$ cat src/rtl/t05_sd_block_reader.sv
`default_nettype none
// ============================================================================
// Module   : t05_sd_block_reader
// Purpose  : Frames SD multi-block read byte streams into a FWFT payload FIFO.
// Revision : 1.0 - initial release
// ============================================================================
module t05_sd_block_reader #(
    parameter int         BLOCK_BYTES   = 512,
    parameter int         FIFO_DEPTH    = 8,
    parameter logic [7:0] TOKEN         = 8'hFE,
    parameter int         TOKEN_TIMEOUT = 255,
    parameter int         STOP_HOLD     = 64
) (
    input  logic        clk,
    input  logic        rst,
    input  logic        start,
    input  logic [15:0] num_blocks,
    input  logic [7:0]  byte_in,
    input  logic        byte_valid,
    output logic        read_en,
    output logic        read_stop,
    output logic [7:0]  data_out,
    output logic        data_valid,
    input  logic        data_ready,
    output logic        busy,
    output logic        done,
    output logic        error,
    output logic [15:0] block_count
);

    localparam int c_BC_W   = $clog2(BLOCK_BYTES);
    localparam int c_TO_W   = $clog2(TOKEN_TIMEOUT + 1);
    localparam int c_STOP_W = $clog2(STOP_HOLD + 1);
    localparam int c_AW     = $clog2(FIFO_DEPTH);
    localparam int c_CNT_W  = c_AW + 1;

    localparam logic [c_BC_W-1:0]   c_LAST_BYTE = c_BC_W'(BLOCK_BYTES - 1);
    localparam logic [c_TO_W-1:0]   c_TO_LAST   = c_TO_W'(TOKEN_TIMEOUT - 1);
    localparam logic [c_STOP_W-1:0] c_STOP_LAST = c_STOP_W'(STOP_HOLD - 1);
    localparam logic [c_CNT_W-1:0]  c_FULL      = c_CNT_W'(FIFO_DEPTH);
    localparam logic [c_CNT_W-1:0]  c_EN_MAX    = c_CNT_W'(FIFO_DEPTH - 2);

    typedef enum logic [2:0] {
        S_IDLE  = 3'd0,
        S_HUNT  = 3'd1,
        S_DATA  = 3'd2,
        S_CRC   = 3'd3,
        S_STOP  = 3'd4,
        S_DRAIN = 3'd5
    } state_t;

    state_t               r_state;
    logic [15:0]          r_num_blocks;
    logic [15:0]          r_block_count;
    logic [c_BC_W-1:0]    r_byte_cnt;
    logic [c_TO_W-1:0]    r_timeout_cnt;
    logic [c_STOP_W-1:0]  r_stop_cnt;
    logic                 r_crc_cnt;
    logic                 r_read_en;
    logic                 r_read_stop;
    logic                 r_done;
    logic                 r_error;

    logic [7:0]           r_mem [FIFO_DEPTH];
    logic [c_AW-1:0]      r_wr_ptr;
    logic [c_AW-1:0]      r_rd_ptr;
    logic [c_CNT_W-1:0]   r_count;

    logic                 w_push_req;
    logic                 w_push;
    logic                 w_pop;
    logic                 w_full;
    logic                 w_valid;
    logic                 w_overflow;
    logic [15:0]          w_bc_next;

    // A simultaneous pop frees the head slot, so a push into a full FIFO is still accepted.
    assign w_valid    = (r_count != '0);
    assign w_full     = (r_count == c_FULL);
    assign w_pop      = w_valid && data_ready;
    assign w_push_req = (r_state == S_DATA) && byte_valid;
    assign w_push     = w_push_req && (!w_full || w_pop);
    assign w_overflow = w_push_req && w_full && !w_pop;
    assign w_bc_next  = (r_block_count == 16'hFFFF) ? r_block_count : r_block_count + 16'd1;

    always_ff @(posedge clk) begin
        if (w_push) begin
            r_mem[r_wr_ptr] <= byte_in;
        end
    end

    always_ff @(posedge clk) begin
        if (rst) begin
            r_wr_ptr <= '0;
            r_rd_ptr <= '0;
            r_count  <= '0;
        end else begin
            if (w_push) r_wr_ptr <= r_wr_ptr + 1'b1;
            if (w_pop)  r_rd_ptr <= r_rd_ptr + 1'b1;
            case ({w_push, w_pop})
                2'b10:   r_count <= r_count + 1'b1;
                2'b01:   r_count <= r_count - 1'b1;
                default: r_count <= r_count;
            endcase
        end
    end

    always_ff @(posedge clk) begin
        if (rst) begin
            r_state       <= S_IDLE;
            r_num_blocks  <= '0;
            r_block_count <= '0;
            r_byte_cnt    <= '0;
            r_timeout_cnt <= '0;
            r_stop_cnt    <= '0;
            r_crc_cnt     <= 1'b0;
            r_read_en     <= 1'b0;
            r_read_stop   <= 1'b0;
            r_done        <= 1'b0;
            r_error       <= 1'b0;
        end else begin
            r_done    <= 1'b0;
            r_read_en <= ((r_state == S_HUNT) || (r_state == S_DATA) || (r_state == S_CRC))
                         && (r_count <= c_EN_MAX);
            case (r_state)
                S_IDLE: begin
                    if (start) begin
                        r_error <= 1'b0;
                        if (num_blocks != 16'd0) begin
                            r_num_blocks  <= num_blocks;
                            r_block_count <= '0;
                            r_byte_cnt    <= '0;
                            r_timeout_cnt <= '0;
                            r_state       <= S_HUNT;
                        end else begin
                            r_done <= 1'b1;
                        end
                    end
                end
                S_HUNT: begin
                    if (byte_valid) begin
                        if (byte_in == TOKEN) begin
                            r_byte_cnt <= '0;
                            r_state    <= S_DATA;
                        end else if (r_timeout_cnt == c_TO_LAST) begin
                            r_error     <= 1'b1;
                            r_read_stop <= 1'b1;
                            r_stop_cnt  <= '0;
                            r_state     <= S_STOP;
                        end else begin
                            r_timeout_cnt <= r_timeout_cnt + 1'b1;
                        end
                    end
                end
                S_DATA: begin
                    if (byte_valid) begin
                        if (r_byte_cnt == c_LAST_BYTE) begin
                            r_byte_cnt <= '0;
                            r_crc_cnt  <= 1'b0;
                            r_state    <= S_CRC;
                        end else begin
                            r_byte_cnt <= r_byte_cnt + 1'b1;
                        end
                    end
                end
                S_CRC: begin
                    if (byte_valid) begin
                        if (!r_crc_cnt) begin
                            r_crc_cnt <= 1'b1;
                        end else begin
                            r_block_count <= w_bc_next;
                            if (w_bc_next == r_num_blocks) begin
                                r_read_stop <= 1'b1;
                                r_stop_cnt  <= '0;
                                r_state     <= S_STOP;
                            end else begin
                                r_timeout_cnt <= '0;
                                r_state       <= S_HUNT;
                            end
                        end
                    end
                end
                S_STOP: begin
                    if (r_stop_cnt == c_STOP_LAST) begin
                        r_read_stop <= 1'b0;
                        r_state     <= S_DRAIN;
                    end else begin
                        r_stop_cnt <= r_stop_cnt + 1'b1;
                    end
                end
                S_DRAIN: begin
                    if (!w_valid) begin
                        r_done  <= 1'b1;
                        r_state <= S_IDLE;
                    end
                end
                default: r_state <= S_IDLE;
            endcase
            if (w_overflow) begin
                r_error <= 1'b1;
            end
        end
    end

    assign read_en     = r_read_en;
    assign read_stop   = r_read_stop;
    assign data_valid  = w_valid;
    assign data_out    = w_valid ? r_mem[r_rd_ptr] : 8'h00;
    assign busy        = (r_state != S_IDLE);
    assign done        = r_done;
    assign error       = r_error;
    assign block_count = r_block_count;

endmodule
`default_nettype wire

$ cat config.mk
export PLATFORM = ihp-sg13g2
export DESIGN_NAME = t05_sd_block_reader
export DESIGN_NICKNAME = d
export VERILOG_FILES = /design/src/rtl/t05_sd_block_reader.sv
export SDC_FILE = /design/constraint.sdc
export NUM_CORES = 1
export LEC_CHECK = 0
export ABC_AREA = 1
export ABC_CLOCK_PERIOD_IN_PS = 2370
export BUFFER_PORTS_ARGS = -buffer_cell sg13g2_buf_2
export CORE_MARGIN = 30
export CORE_UTILIZATION = 45
export CTS_CLUSTER_DIAMETER = 40
export DETAILED_ROUTE_END_ITERATION = 6
export REMOVE_ABC_BUFFERS = 1
export SYNTH_ARGS = -nofsm -noshare
export SYNTH_HDL_FRONTEND = slang
export SYNTH_SLANG_ARGS = --single-unit
export TNS_END_PERCENT = 5
$ cat constraint.sdc
create_clock -name clk -period 2.37 [get_ports clk]
set_input_delay 0.5925 -clock clk [delete_from_list [all_inputs] [get_ports clk]]
set_output_delay 0.5925 -clock clk [all_outputs]
set_load 0.02 [all_outputs]
$ cat ihp-sg13g2_excerpts/config.mk
# Some lines of ihp-sg13g2/config.mk
# The design's config.mk overrides what is set with ?=.
export DONT_USE_CELLS += \
sg13g2_lgcp_1 \
sg13g2_sighold \
sg13g2_slgcp_1 \
sg13g2_dfrbp_2
export IO_PLACER_V ?= Metal2
export IO_PLACER_H ?= Metal3
export CORE_MARGIN ?= 17.5
export PLACE_DENSITY ?= 0.65
export MIN_ROUTING_LAYER    ?= Metal2
export MAX_ROUTING_LAYER    ?= Metal5
$ cat ihp-sg13g2_excerpts/tech.lef
# Some lines of ihp-sg13g2/lef/sg13g2_tech.lef
LAYER Metal2
  TYPE ROUTING ;
  DIRECTION VERTICAL ;
  PITCH 0.48 ;
  WIDTH 0.20 ;
END Metal2
LAYER Metal3
  TYPE ROUTING ;
  DIRECTION HORIZONTAL ;
  PITCH 0.42 ;
  WIDTH 0.20 ;
END Metal3
LAYER Metal4
  TYPE ROUTING ;
  DIRECTION VERTICAL ;
  PITCH 0.48 ;
  WIDTH 0.20 ;
END Metal4
LAYER Metal5
  TYPE ROUTING ;
  DIRECTION HORIZONTAL ;
  PITCH 0.42 ;
  WIDTH 0.20 ;
END Metal5
# Some lines of ihp-sg13g2/lef/sg13g2_stdcell.lef
SITE CoreSite
  CLASS CORE ;
  SIZE 0.48 BY 3.78 ;
END CoreSite
$ cat ihp-sg13g2_excerpts/setRC.tcl
# Some lines of ihp-sg13g2/setRC.tcl
# kohm/um and pF/um, for estimates until the routed wires are extracted.
set_layer_rc -layer Metal2 -resistance 2.53519E-03 -capacitance 1.69121E-04
set_layer_rc -layer Metal3 -resistance 1.54329E-03 -capacitance 1.82832E-04
set_layer_rc -layer Metal4 -resistance 6.31424E-04 -capacitance 1.66454E-04
set_layer_rc -layer Metal5 -resistance 6.84051E-04 -capacitance 8.57431E-05
set_wire_rc -signal -resistance 2.07259E-03 -capacitance 1.73072E-04
set_wire_rc -clock -resistance 2.48603E-03 -capacitance 1.44812E-04
$ cat ihp-sg13g2_excerpts/cells.lib
/* Excerpt of the cell library that the flow read, with its values unchanged. It holds, for a
   selection of cell families, the type with the most total area after synthesis (run 1). It also
   covers part of the worst setup path after synthesis (run 1). Some of that path's arcs have their
   delay table, with only the index points near the path's slews and loads. Everything else is left
   out. */
/* ihp-sg13g2/lib/sg13g2_stdcell_typ_1p20V_25C.lib */
library (sg13g2_stdcell_typ_1p20V_25C) {
  delay_model : table_lookup;
  capacitive_load_unit (1,pf);
  leakage_power_unit : "1pW";
  time_unit : "1ns";
  voltage_unit : "1V";
  nom_temperature : 25;
  nom_voltage : 1.2;
  operating_conditions (sg13g2_stdcell_typ_1p20V_25C) {
    process : 1;
    temperature : 25;
    voltage : 1.2;
  }
  lu_table_template (TIMING_DELAY_7x7ds1) {
    variable_1 : input_net_transition;
    variable_2 : total_output_net_capacitance;
  }
  cell (sg13g2_buf_8) {
    area : 23.5872;
    pin (X) {
      direction : "output";
      function : "A";
      timing () {
        related_pin : "A";
        timing_sense : positive_unate;
        timing_type : combinational;
        cell_rise (TIMING_DELAY_7x7ds1) {
          index_1 ("0.0186, 0.0966");
          index_2 ("0.001, 0.1872");
          values ( \
            "0.0558704, 0.128711", \
            "0.0936785, 0.167695" \
          );
        }
      }
    }
    pin (A) {
      direction : "input";
      capacitance : 0.00856578;
    }
  }
  cell (sg13g2_dfrbpq_1) {
    area : 48.9888;
    cell_leakage_power : 510.516;
    pin (Q) {
      direction : "output";
      function : "IQ";
    }
    pin (CLK) {
      direction : "input";
      capacitance : 0.00276968;
    }
    pin (D) {
      direction : "input";
      capacitance : 0.00141962;
    }
    pin (RESET_B) {
      direction : "input";
      capacitance : 0.00508666;
    }
    ff (IQ,IQN) {
      clear : "RESET_B'";
      clocked_on : "CLK";
      next_state : "D";
    }
  }
  cell (sg13g2_inv_8) {
    area : 18.144;
    pin (Y) {
      direction : "output";
      function : "!(A)";
      timing () {
        related_pin : "A";
        timing_sense : negative_unate;
        timing_type : combinational;
        cell_fall (TIMING_DELAY_7x7ds1) {
          index_1 ("0.0186, 0.0966, 0.174");
          index_2 ("0.001, 0.1872");
          values ( \
            "0.0159371, 0.0723144", \
            "0.0310848, 0.117886", \
            "0.0387197, 0.151832" \
          );
        }
      }
    }
    pin (A) {
      direction : "input";
      capacitance : 0.0224507;
    }
  }
  cell (sg13g2_nand2_1) {
    area : 7.2576;
    cell_leakage_power : 81.2456;
    pin (Y) {
      direction : "output";
      function : "!(A*B)";
    }
    pin (A) {
      direction : "input";
      capacitance : 0.00288593;
    }
    pin (B) {
      direction : "input";
      capacitance : 0.00297812;
    }
  }
  cell (sg13g2_nand3_1) {
    area : 9.072;
    pin (Y) {
      direction : "output";
      function : "!(A*B*C)";
      timing () {
        related_pin : "A";
        timing_sense : negative_unate;
        timing_type : combinational;
        cell_fall (TIMING_DELAY_7x7ds1) {
          index_1 ("0.0186, 0.0966, 0.174");
          index_2 ("0.001, 0.0234");
          values ( \
            "0.0439296, 0.180243", \
            "0.0694206, 0.217081", \
            "0.0856332, 0.252329" \
          );
        }
      }
    }
    pin (A) {
      direction : "input";
      capacitance : 0.00287977;
    }
    pin (B) {
      direction : "input";
      capacitance : 0.00300949;
    }
    pin (C) {
      direction : "input";
      capacitance : 0.00297917;
    }
  }
  cell (sg13g2_o21ai_1) {
    area : 9.072;
    cell_leakage_power : 126.64;
    pin (Y) {
      direction : "output";
      function : "!((A1+A2)*B1)";
    }
    pin (A1) {
      direction : "input";
      capacitance : 0.00337155;
    }
    pin (A2) {
      direction : "input";
      capacitance : 0.0033406;
    }
    pin (B1) {
      direction : "input";
      capacitance : 0.00320963;
    }
  }
  cell (sg13g2_xnor2_1) {
    area : 14.5152;
    pin (Y) {
      direction : "output";
      function : "!(A^B)";
      timing () {
        related_pin : "B";
        timing_sense : non_unate;
        timing_type : combinational;
        cell_fall (TIMING_DELAY_7x7ds1) {
          index_1 ("0.0186, 0.0966");
          index_2 ("0.001, 0.0234");
          values ( \
            "0.0417193, 0.137047", \
            "0.0675306, 0.173567" \
          );
        }
      }
    }
    pin (A) {
      direction : "input";
      capacitance : 0.00562179;
    }
    pin (B) {
      direction : "input";
      capacitance : 0.00508831;
    }
  }
}
# Use of the excerpt's cells after synthesis (run 1)
synth_cell_usage:
  columns: ["lib_cell", "n", "total_area_um2"]
  rows:
  - ["dfrbpq_1", 141, 6907.4]
  - ["nand2_1", 160, 1161.2]
  - ["o21ai_1", 126, 1143.1]
  - ["nand3_1", 26, 235.9]
  - ["xnor2_1", 16, 232.2]
  - ["buf_8", 3, 70.8]
  - ["inv_8", 1, 18.1]
  - ["other types (22)", 456, 3900.4]
  - ["all cells", 929, 13669.1]

# Worst setup path after synthesis (run 1), arc by arc
# OpenSTA, ideal clock, no wires.
synth_launch:
  kind: "reg2reg"
  launch_clk_at_ns: 0.0000
synth_arcs:
  columns: ["lib_cell", "pins", "edge_in_out", "in_slew_ns", "output_load_pF", "arc_delay_ns", "t_out_ns"]
  rows:
  - ["dfrbpq_1", "CLK to Q", "rise to rise", 0.0000, 0.0406, 0.2603, 0.2603]
  - ["nand2_2", "A to Y", "rise to fall", 0.1721, 0.0136, 0.1001, 0.3604]
  - ["nor3_2", "C to Y", "fall to rise", 0.0768, 0.0132, 0.1201, 0.4805]
  - ["nand4_1", "A to Y", "rise to fall", 0.1248, 0.0133, 0.1953, 0.6758]
  - ["nor3_2", "C to Y", "fall to rise", 0.1885, 0.0106, 0.1343, 0.8101]
  - ["nand4_1", "A to Y", "rise to fall", 0.1247, 0.0165, 0.2228, 1.0329]
  - ["nor3_2", "C to Y", "fall to rise", 0.2201, 0.0147, 0.1617, 1.1946]
  - ["nand3_1", "A to Y", "rise to fall", 0.1525, 0.0036, 0.0995, 1.2941]
  - ["buf_4", "A to X", "fall to fall", 0.0766, 0.0282, 0.1093, 1.4034]
  - ["buf_8", "A to X", "fall to fall", 0.0378, 0.0364, 0.0847, 1.4881]
  - ["nand2_1", "A to Y", "fall to rise", 0.0297, 0.0082, 0.0473, 1.5354]
  - ["xnor2_1", "B to Y", "rise to fall", 0.0519, 0.0055, 0.0726, 1.6080]
  - ["nor2_2", "B to Y", "fall to rise", 0.0543, 0.0057, 0.0560, 1.6640]
  - ["nand2_2", "A to Y", "rise to fall", 0.0478, 0.0055, 0.0461, 1.7102]
  - ["nor2_2", "B to Y", "fall to rise", 0.0343, 0.0086, 0.0593, 1.7694]
  - ["nand3_1", "A to Y", "rise to fall", 0.0557, 0.0080, 0.1006, 1.8700]
  - ["nand2_2", "A to Y", "fall to rise", 0.0957, 0.0087, 0.0539, 1.9240]
  - ["buf_8", "A to X", "rise to rise", 0.0426, 0.0750, 0.0966, 2.0206]
  - ["inv_8", "A to Y", "rise to fall", 0.0510, 0.0383, 0.0360, 2.0566]
  - ["nor2_2", "B to Y", "fall to rise", 0.0261, 0.0058, 0.0478, 2.1044]
  - ["nor3_2", "B to Y", "rise to fall", 0.0439, 0.0014, 0.0353, 2.1397]
synth_capture:
  t_arrival_ns: 2.1397
  required_time_ns: 2.2422
  path_slack_ns: 0.1024

==> results of run 1 <==
## critical path: stages, from the launching register on
cell and delay, ns:
dfrbpq_2 0.19, nand2_2 0.07, nor3_2 0.11, nand4_1 0.10
buf_2 0.11, nor3_2 0.12, nand4_1 0.15, buf_1 0.11
nor3_2 0.11, nand3_1 0.09, buf_4 0.12, buf_1 0.07
nand2_1 0.05, xnor2_1 0.10, nor2_2 0.07, nand2_2 0.06
nor2_2 0.08, nand3_1 0.13, nand2_2 0.08, buf_8 0.11
inv_8 0.04, nor2_2 0.05, nor3_2 0.04
## path summary, 6_finish.rpt
check | cells past startpoint | slack (ns) | endpoint
setup / recovery | 22 | 0.09 | r_timeout_cnt[2]
hold / removal | 1 | 0.28 | flop
setup reg to reg | 22 | 0.09 | r_timeout_cnt[2]
hold reg to reg | 1 | 0.28 | flop
## power by group
group	switching [uW]	internal [uW]
logic	1040	562
registers	119	3680
clock network	872	2020
## what timing repair did
action                                  4_1_cts  5_1_grt
resized for setup                             1       12
pin swaps                                     1       10
endpoints found under the setup margin       13       17
gates cloned                                  0        0
setup buffers                                 5        8
## logic make-up (layout without fill, tap and decap cells)
| family | after synthesis | after routing | share of synthesized area |
|---|---|---|---|
| compound gates | 249 | 249 | 0.174 |
| xor+xnor | 17 | 17 | 0.0181 |
| other cells | 1 | 141 | 0.000531 |
| flops | 141 | 141 | 0.505 |
| simple gates | 356 | 356 | 0.218 |
| buf+inv | 157 | 329 | 0.0735 |
| mux | 8 | 8 | 0.0106 |
## state kept, by name, indices dropped and copies added, names as in the netlist, 3 cells and up, named ones only
signal / count
r_mem: 64
r_stop_cnt: 7
r_byte_cnt: 9
r_timeout_cnt: 8
r_count: 4
block_count: 16
r_num_blocks: 16
r_rd_ptr: 3
r_wr_ptr: 3
r_state: 3
## routing by layer
layer | track usage | share of wire
Metal3 | 0.0994 | 0.42
Metal4 | 0 | 0.028
Metal2 | 0.169 | 0.56
Metal5 | 0 | 0
## final cells by class
class / count / area (sq um) / area share
multi-input combinational: 630 / 5760 / 0.335
sequential: 141 / 6910 / 0.402
clock buffer: 49 / 1500 / 0.0875
clock inverter: 13 / 70.8 / 0.00412
inverter: 116 / 646 / 0.0376
timing repair buffer: 151 / 1260 / 0.0736
tie: 141 / 1020 / 0.0596
## synthesized netlist by cell type
cell | n | area [sq um]
a21o_1 | 1 | 12.7
a21oi_1 | 90 | 816
a21oi_2 | 13 | 189
a221oi_1 | 4 | 58.1
a22oi_1 | 15 | 163
and2_1 | 2 | 18.1
buf_1 | 36 | 261
buf_4 | 2 | 29.0
buf_8 | 3 | 70.8
dfrbpq_1 | 141 | 6910
inv_1 | 115 | 626
inv_8 | 1 | 18.1
mux2_1 | 8 | 145
nand2_1 | 160 | 1160
nand2_2 | 26 | 283
nand2b_1 | 11 | 99.8
nand3_1 | 26 | 236
nand4_1 | 4 | 43.5
nor2_1 | 67 | 486
nor2_2 | 17 | 185
nor2b_1 | 2 | 18.1
nor3_1 | 24 | 218
nor3_2 | 8 | 131
nor4_1 | 8 | 87.1
o21ai_1 | 126 | 1140
or2_1 | 1 | 9.07
tiehi | 1 | 7.26
xnor2_1 | 16 | 232
xor2_1 | 1 | 14.5
## through the flow
stage               cell area, sq um  power [uW]
floorplan                      14300        4860
CTS                            17100        8310
global route                   17200        8680
detailed placement             15500        5400
global placement               15500        5380
finish                         17200        8280
==> impl_results.md, run 1 <==
* Status: complete, but fails checks
* Failing checks: fanout limit
* Final Wtd Congestion at approximately 0.5
* Slew margin rel. at 0.847
* Hold Crit Class: flop to flop
* DRC viols at 0
* Crit end category: flop
* Largest net degree at the start of global routing at 17
* Area growth syn-to-layout at 25.7%
* Syn_area_per_cell at 14.7 sq um
* Hold_ws at 0.279 ns
* Mapped Area at 13700 sq um
* CTS Buf Count at 49
* Antenna violations before repair at 0
* Die X at 234 um
* Metal3 routed WL at 11100 um
* Max-fanout violation count at 1
* Die Span Y at 234 um
* Post-synthesis register bit count at ~140
* Final std cells w/o fill at between 1k and 1.5k
* CP Max Fanout at 8
* DR WL/cell at about 21 um
* Post-route minimum period at around 2.3 ns
* Worst skew pair latency at about 0.37 ns
* WL Metal4 at 750 um
* Final-layout fill cell count at 1706
* Crit Path Class: flop to flop
* Dpl cells at 1167
* Dpl hpwl at 20200 um
* Setup Total Neg Slack at 0 ns
* Cells after Synth at 929
* Unrepaired setup endpoints after global routing: yes
* WP data arrival at 2.53 ns
* IO Count at 59
* CTS tree: done
* DRT Pass-1 Iters at 5
* Synth warnings at 1
* Core area at 30200 sq um
* Starting density of the core at 0.452
* Post-layout util at 0.569
* Die area at about 55000 sq um
* Tap Cells at 0
* Final hold viol count at 0
* Layout Nets at 1259
* Hold Buf Count CTS at 0
* Clk sink count at around 140
* Critical Path RT at 2.62 ns
* Drt initial violations at 348
* Global-route wire length before repair at 42200 um
* Via count at 6778
* Max Clk Rate at 438 MHz
* H-tree levels at 5
* Slew Limit Fails at 0
* Crit path from: block_count[1]
* Sequential area share after synthesis at 0.505
* Clock Path Buffers at 3
* Root Driver: buf_8
* Antenna viol nets, final at 0
* Worst-path clk slew at 0.03 ns
* Final WS setup at 0.0855 ns
* ANT cells at 0
* GRT Overall Usage at 0.0653
* Vias in the first global route at 6869
* Post-synth cell types at 29
* Leakage dissipation at 0.899 uW
* Max-Cap Viols at 0
* Rows at 46
* GRT Residual Overflow at 0
* Final setup viols at 0
* Buffers on Ports at 58
* Final Cycle Share at 0.964
* Tightest Pin Transition at 0.383 ns
* Total wire length at around 27000 um
* Most frequent cells in the layout: nand2_1 (158), tiehi (141), dfrbpq_1 (139)
* Share of cells above drive strength 1 at 0.151
* HP Start: r_rd_ptr[2]
* Most common cell after layout, fill and taps aside: nand2_1
* Clock Skews at 0.00695 ns
* Setup WS pre-CTS at -0.0671 ns
* Startpoint types: flop
* Length of routed wiring on Metal2 at 14700 um
* PwrDens at 482 nW/um^2
* DR vias/cell at 5.46
* FF-to-FF Start: block_count[1]
* VDD IR max at just over 6 mV
No activity file was read; power rests on OpenSTA's default activity.
==> run 2, diff against run 1 <==
ABC_AREA = not set   (was 1)
CTS_CLUSTER_SIZE = 4   (was not set)
==> impl_results.md, run 2 <==
* Max-fanout violation count at 1 (unchanged)
* Post-CTS Resized at 0 (-1)
* Register bank with the most flops: r_mem
* Hold Buf Count CTS at 0 (unchanged)
* Crit end category: flop
* Clock Path Buffers at 3 (unchanged)
* Largest family of logic cells by synthesized area: simple AND/OR/NAND/NOR gates
* Worst skew pair latency at 0.37 ns (about the same)
* Critical path's largest stage delay at 0.37 ns (+0.18 ns)
* Unrepaired setup endpoints after global routing: no
* Final std cells w/o fill at 1079 (-13%)
* Final Cycle Share at 0.916 (-0.0483)
* Layout Nets at 1097 (-13%)
* Antenna violations before repair at 0 (unchanged)
* Drt initial violations at 317 (-8.9%)
* PwrDens at 410 nW/um^2 (-15%)
* Antenna viol nets, final at 0 (unchanged)
* XOR/XNOR Fraction of Synth Area at 0.0198 (+0.00171)
* Metal3 routed WL at 12500 um (+13%)
* Mapped Area at 14700 sq um (+7.5%)
* Syn_area_per_cell at 17.5 sq um (+19%)
* Clk sink count at 141 (unchanged)
* CP bufs+invs at 3 (-3)
* Max Clk Rate at 461 MHz (+5.3%)
* Length of routed wiring on Metal2 at 14500 um (-1.4%)
* Total wire length at 28000 um (+5.2%)
* DR vias/cell at 5.97 (+9.4%)
* Post-synthesis mux area share at 0.150 (+0.140)
* DRT Pass-1 Iters at 7 (+2)
* Critical Path RT at 2.62 ns (about the same)
* VDD IR max at 4.09 mV (-32%)
* Startpoint types: flop
* Most frequent cells in the layout: dfrbpq_1 (141), tiehi (141), mux2_1 (88)
* Worst path cell trace: nand4_1 -> buf_1 -> buf_1 -> nor4_2 -> o21ai_1 -> a221oi_1 -> nand4_1 -> o21ai_1 -> buf_2 -> a21o_1
* Failing checks: fanout limit
* GRT Residual Overflow at 0 (unchanged)
* Tightest Pin Transition at 0.437 ns (+0.0537 ns)
* Starting density of the core at 0.459 (+0.00702)
* Post-synthesis register bit count at 141 (unchanged)
* Final Wtd Congestion at 0.509 (+1.8%)
* DRC viols at 0 (unchanged)
* IO Count at 59 (unchanged)
* Crit Path Class: flop to flop
* Post-synthesis simple-gate area fraction at 0.192 (-0.0255)
* Most common cell in the netlist: dfrbpq_1
* Max-Cap Viols at 0 (unchanged)
* Post-CTS Setup Inserts at 0 (-5)
* Share of the synthesized area in the top cell type at 0.470 (-0.0352)
* WL Metal4 at 911 um (+21%)
* CTS tree: done
* Largest net degree at the start of global routing at 17 (unchanged)
* Commonest cells in the netlist: dfrbpq_1 (141), mux2_1 (88), buf_1 (70), a21oi_1 (60), o21ai_1 (57)
* Slew margin rel. at 0.826 (-0.0214)
* H-tree levels at 5 (unchanged)
* Delay-heaviest family, CP: simple AND/OR/NAND/NOR gates
* Final setup viols at 0 (unchanged)
* Compound-Gate Fraction of Synth Area at 0.106 (-0.0678)
* DR WL/cell at 25.9 um (+21%)
* WP data arrival at 2.42 ns (-0.11 ns)
* CP max-delay cell: nor4_2
* Post-layout util at 0.549 (-0.0194)
* Global-route wire length before repair at 43400 um (+2.7%)
* Die X at 241 um (+2.7%)
* Dominant cell type by area after synthesis: dfrbpq_1
* Slew Limit Fails at 0 (unchanged)
* Synth warnings at 1 (unchanged)
* Via count at 6446 (-4.9%)
* Vias in the first global route at 6632 (-3.5%)
* CTS Buf Count at 49 (unchanged)
* Sequential area share after synthesis at 0.470 (-0.0352)
* ANT cells at 0 (unchanged)
* Core area at 32000 sq um (+5.8%)
* Buffers on Ports at 58 (unchanged)
* Post-route minimum period at 2.17 ns (-0.114 ns)
* Max reg flops at 64 (unchanged)
* Hold Crit Class: flop to flop
* Worst-path clk slew at 0.03 ns (about the same)
* Dpl cells at 1016 (-13%)
* Post-synth cell types at 34 (+17%)
* Share of cells above drive strength 1 at 0.112 (-0.0393)
* Dominant synthesized flop cell: dfrbpq_1
* Dpl hpwl at 21000 um (+3.8%)
* Root Driver: buf_8
* Tap Cells at 0 (unchanged)
* GRT Overall Usage at 0.0643 (-0.00104)
* Leakage dissipation at 0.990 uW (+10%)
* Rows at 47 (+2.2%)
* Top cells by area, synth: dfrbpq_1 (47%), mux2_1 (11%), mux4_1 (4.1%)
* Die area at 57900 sq um (+5.5%)
* Die Span Y at 241 um (+2.7%)
* CP Max Fanout at 8 (unchanged)
* Status: complete, but fails checks
* Final hold viol count at 0 (unchanged)
* Area growth syn-to-layout at 19.5%
* Cells after Synth at 841 (-9.5%)
* Clock Skews at 0.00783 ns (+0.000879 ns)
run 2: final cells by class:
type	instances	area (sq um)
Sequential cell	141	6910
Tie cell	141	1020
Clock inverter	13	70.8
Multi-Input combinational cell	582	6880
Fill cell	1769	14400
Timing Repair Buffer	124	1020
Inverter	29	158
Clock buffer	49	1500
run 2: final timing paths:
kind,startpoint,endpoint,slack (ns),depth (start not counted)
setup reg to reg,block_count[3],read_stop,0.20,10
setup / recovery,block_count[3],read_stop,0.20,10
hold / removal,r_stop_cnt[6],r_stop_cnt[6],0.28,2
hold reg to reg,r_stop_cnt[6],r_stop_cnt[6],0.28,2
run 2: kinds of logic after synthesis:
kind of cell              after synthesis
muxes                                 104
buffers and inverters                 117
AOI/OAI and AO/OA                     156
and+or+nand+nor                       302
DFF                                   141
other                                   1
xor gates and xnor gates               20
run 2: per-stage QoR:
step / instance area [sq um] / worst slack [ns] / total power (uW) / hold slack [ns] / TNS (ns)
6_report: 17600 / 0.200 / 7200 / 0.285 / 0
5_1_grt: 17600 / 0.0633 / 7460 / 0.299 / 0
4_1_cts: 17600 / 0.120 / 7230 / 0.287 / 0
3_5_place_dp: 16000 / 0.141 / 4340 / 0.276 / 0
3_3_place_gp: 16000 / 0.183 / 4330 / 0.274 / 0
2_1_floorplan: 15000 / -0.0227 / 4050 / 0.261 / -0.0662
run 2: tightest hold or removal path, cell delays in order, from the launching register on:
cell and delay, ns:
dfrbpq_1 0.18, nand2_1 0.04, a221oi_1 0.03
run 2: power breakdown:
part / switching, uW / total [uW] / internal (uW)
Combinational: 486 / 851 / 364
Sequential: 80.2 / 3460 / 3380
Clock: 866 / 2880 / 2010
run 2: routing by layer:
layer / vias to the layer above / GRT usage / part of all wire
Metal5: - / 0 / 0
Metal2: 2886 / 0.156 / 0.52
Metal1: 3416 / - / -
Metal4: 0 / 0.000150 / 0.033
Metal3: 144 / 0.106 / 0.45
==> run 3, diff against run 2 <==
CORE_ASPECT_RATIO = 0.75   (was not set)
==> impl_results.md, run 3 (synthesis results as in run 2) <==
* Metal3 routed WL at 14100 um (+12%)
* Max-fanout violation count at 1 (unchanged)
* Length of routed wiring on Metal2 at 14000 um (-3.5%)
* Final Wtd Congestion at 0.478 (-6.0%)
* Hold path depth at 2 (unchanged)
* Startpoint types: flop
* Max reg flops at 64 (unchanged)
* CTS Buf Count at 49 (unchanged)
* Die X at 269 um (+12%)
* Crit end category: flop
* Clock Path Buffers at 3 (unchanged)
* PwrDens at 412 nW/um^2 (+0.47%)
* Crit Path Class: flop to flop
* DR WL/cell at 26.5 um (+2.2%)
* Antenna viol nets, final at 0 (unchanged)
* Root Driver: buf_8
* ANT cells at 0 (unchanged)
* Rows at 41 (-13%)
* Final hold viol count at 0 (unchanged)
* Most frequent cells in the layout: dfrbpq_1 (141), tiehi (141), mux2_1 (88)
* Reg2reg path depth at 11 (+1)
* Worst Hold End: r_stop_cnt[6]
* Share of cells above drive strength 1 at 0.115 (+0.00299)
* Leakage dissipation at 1.01 uW (+2.0%)
* Final std cells w/o fill at 1077 (-0.19%)
* Core area at 32300 sq um (+0.96%)
* Status: complete, but fails checks
* GRT Overall Usage at 0.0647 (+0.000405)
* Total power at 7230 uW (+0.50%)
* WL Metal4 at 414 um (-55%)
* Via count at 6367 (-1.2%)
* DRC viols at 0 (unchanged)
* Tightest Pin Transition at 0.395 ns (-0.0425 ns)
* Final WS setup at 0.219 ns (+0.0190 ns)
* Clk sink count at 141 (unchanged)
* DR vias/cell at 5.91 (-1.0%)
* WP data arrival at 2.39 ns (-0.03 ns)
* Area growth syn-to-layout at 19.6% (about the same)
* HP Start: r_stop_cnt[6]
* Critical Path RT at 2.61 ns (about the same)
* VDD IR max at 12.1 mV (+200%)
* Setup WS pre-CTS at 0.0770 ns (-0.0637 ns)
* Starting density of the core at 0.455 (-0.00436)
* Dpl cells at 1012 (-0.39%)
* Die Span Y at 216 um (-10%)
* Largest net degree at the start of global routing at 17 (unchanged)
* Crit path from: block_count[2]
* Final setup viols at 0 (unchanged)
* Total wire length at 28500 um (+2.0%)
* Buffers on Ports at 58 (unchanged)
* Vias in the first global route at 6822 (+2.9%)
* Post-route minimum period at 2.15 ns (-0.0191 ns)
* Reg2Reg Setup Slack at 0.22 ns (+0.02 ns)
* Slew margin rel. at 0.843 (+0.0169)
* H-tree levels at 5 (unchanged)
* Slew Limit Fails at 0 (unchanged)
* R2R Path End: r_timeout_cnt[3]
* Final Cycle Share at 0.908 (-0.00804)
* Final-layout fill cell count at 1797 (+1.6%)
* Max Clk Rate at 465 MHz (+0.89%)
* Antenna violations before repair at 0 (unchanged)
* Hold Crit Class: flop to flop
* Failing checks: fanout limit
* Dpl hpwl at 21400 um (+2.0%)
* DRT Pass-1 Iters at 4 (-3)
* CTS tree: done
* GRT Residual Overflow at 0 (unchanged)
* Global-route wire length before repair at 44400 um (+2.4%)
* Worst skew pair latency at 0.37 ns (about the same)
* Drt initial violations at 325 (+2.5%)
* CP Max Fanout at 8 (unchanged)
* Worst-path clk slew at 0.03 ns (about the same)
* Tap Cells at 0 (unchanged)
* Clock Skews at 0.00709 ns (-0.000743 ns)
* Register bank with the most flops: r_mem
* IO Count at 59 (unchanged)
* Post-layout util at 0.544 (-0.00505)
* Layout Nets at 1095 (-0.18%)
* FF-to-FF Start: block_count[2]
* Unrepaired setup endpoints after global routing: no
* Max-Cap Viols at 0 (unchanged)
* Die area at 58200 sq um (+0.39%)
-- run 3: cell count changes in the layout (fill, tap and decap cells not counted), sizes merged --
| cell | previous run | this run |
|---|---|---|
| buf | 173 | 171 |
-- run 3: final cells by class --
type / instances / area, sq um / share of cell area
sequential: 141 / 6910 / 0.393
multi-input combinational: 582 / 6880 / 0.392
clock buffer: 49 / 1500 / 0.0856
tie: 141 / 1020 / 0.0582
timing repair buffer: 122 / 1020 / 0.0581
inverter: 29 / 158 / 0.00898
clock inverter: 13 / 70.8 / 0.00403
-- run 3: worst max-delay path, cell delays in order (launching register included) --
cell      delay [ns]
dfrbpq_1        0.25
nand4_1         0.21
buf_2           0.19
nor4_2          0.22
and2_1          0.15
buf_1           0.16
buf_1           0.14
a21o_1          0.09
a221oi_1        0.16
and4_1          0.18
a21oi_2         0.17
o21ai_1         0.11
-- run 3: worst max path at each step --
| stage | end | slack, ns | cells after the start |
|---|---|---|---|
| after floorplan | read_stop | -0.02 | 8 |
| after global placement | read_stop | 0.21 | 9 |
| after detailed placement | r_stop_cnt[6] | 0.08 | 9 |
| after CTS | r_stop_cnt[6] | 0.03 | 9 |
| after global routing | r_stop_cnt[3] | 0.04 | 12 |
| final | r_timeout_cnt[3] | 0.22 | 11 |
-- run 3: where the power goes --
group          switching [uW]  internal [uW]  total, uW
Combinational             488            372        859
Sequential               87.5           3380       3470
Clock                     885           2020       2900
Total                    1460           5770       7230
-- run 3: routing by layer --
metal | vias up | global-route usage | share of wire
Metal4 | 0 | 0 | 0.015
Metal5 | - | 0 | 0
Metal3 | 91 | 0.119 | 0.49
Metal2 | 2866 | 0.141 | 0.49
Metal1 | 3410 | - | -
-- run 3: per-stage QoR --
step	cell area [sq um]	TNS [ns]	hold WS, ns
final	17600	0	0.289
after global routing	17600	0	0.319
after CTS	17500	0	0.296
after detailed placement	16000	0	0.289
after global placement	16000	0	0.277
after floorplan	15000	-0.0662	0.261
-- run 3: timing repair --
item                       in CTS  in global routing
resized for setup               0                  0
setup buffers                   0                  3
setup endpoints to repair       0                  6
hold buffers                    0                  0
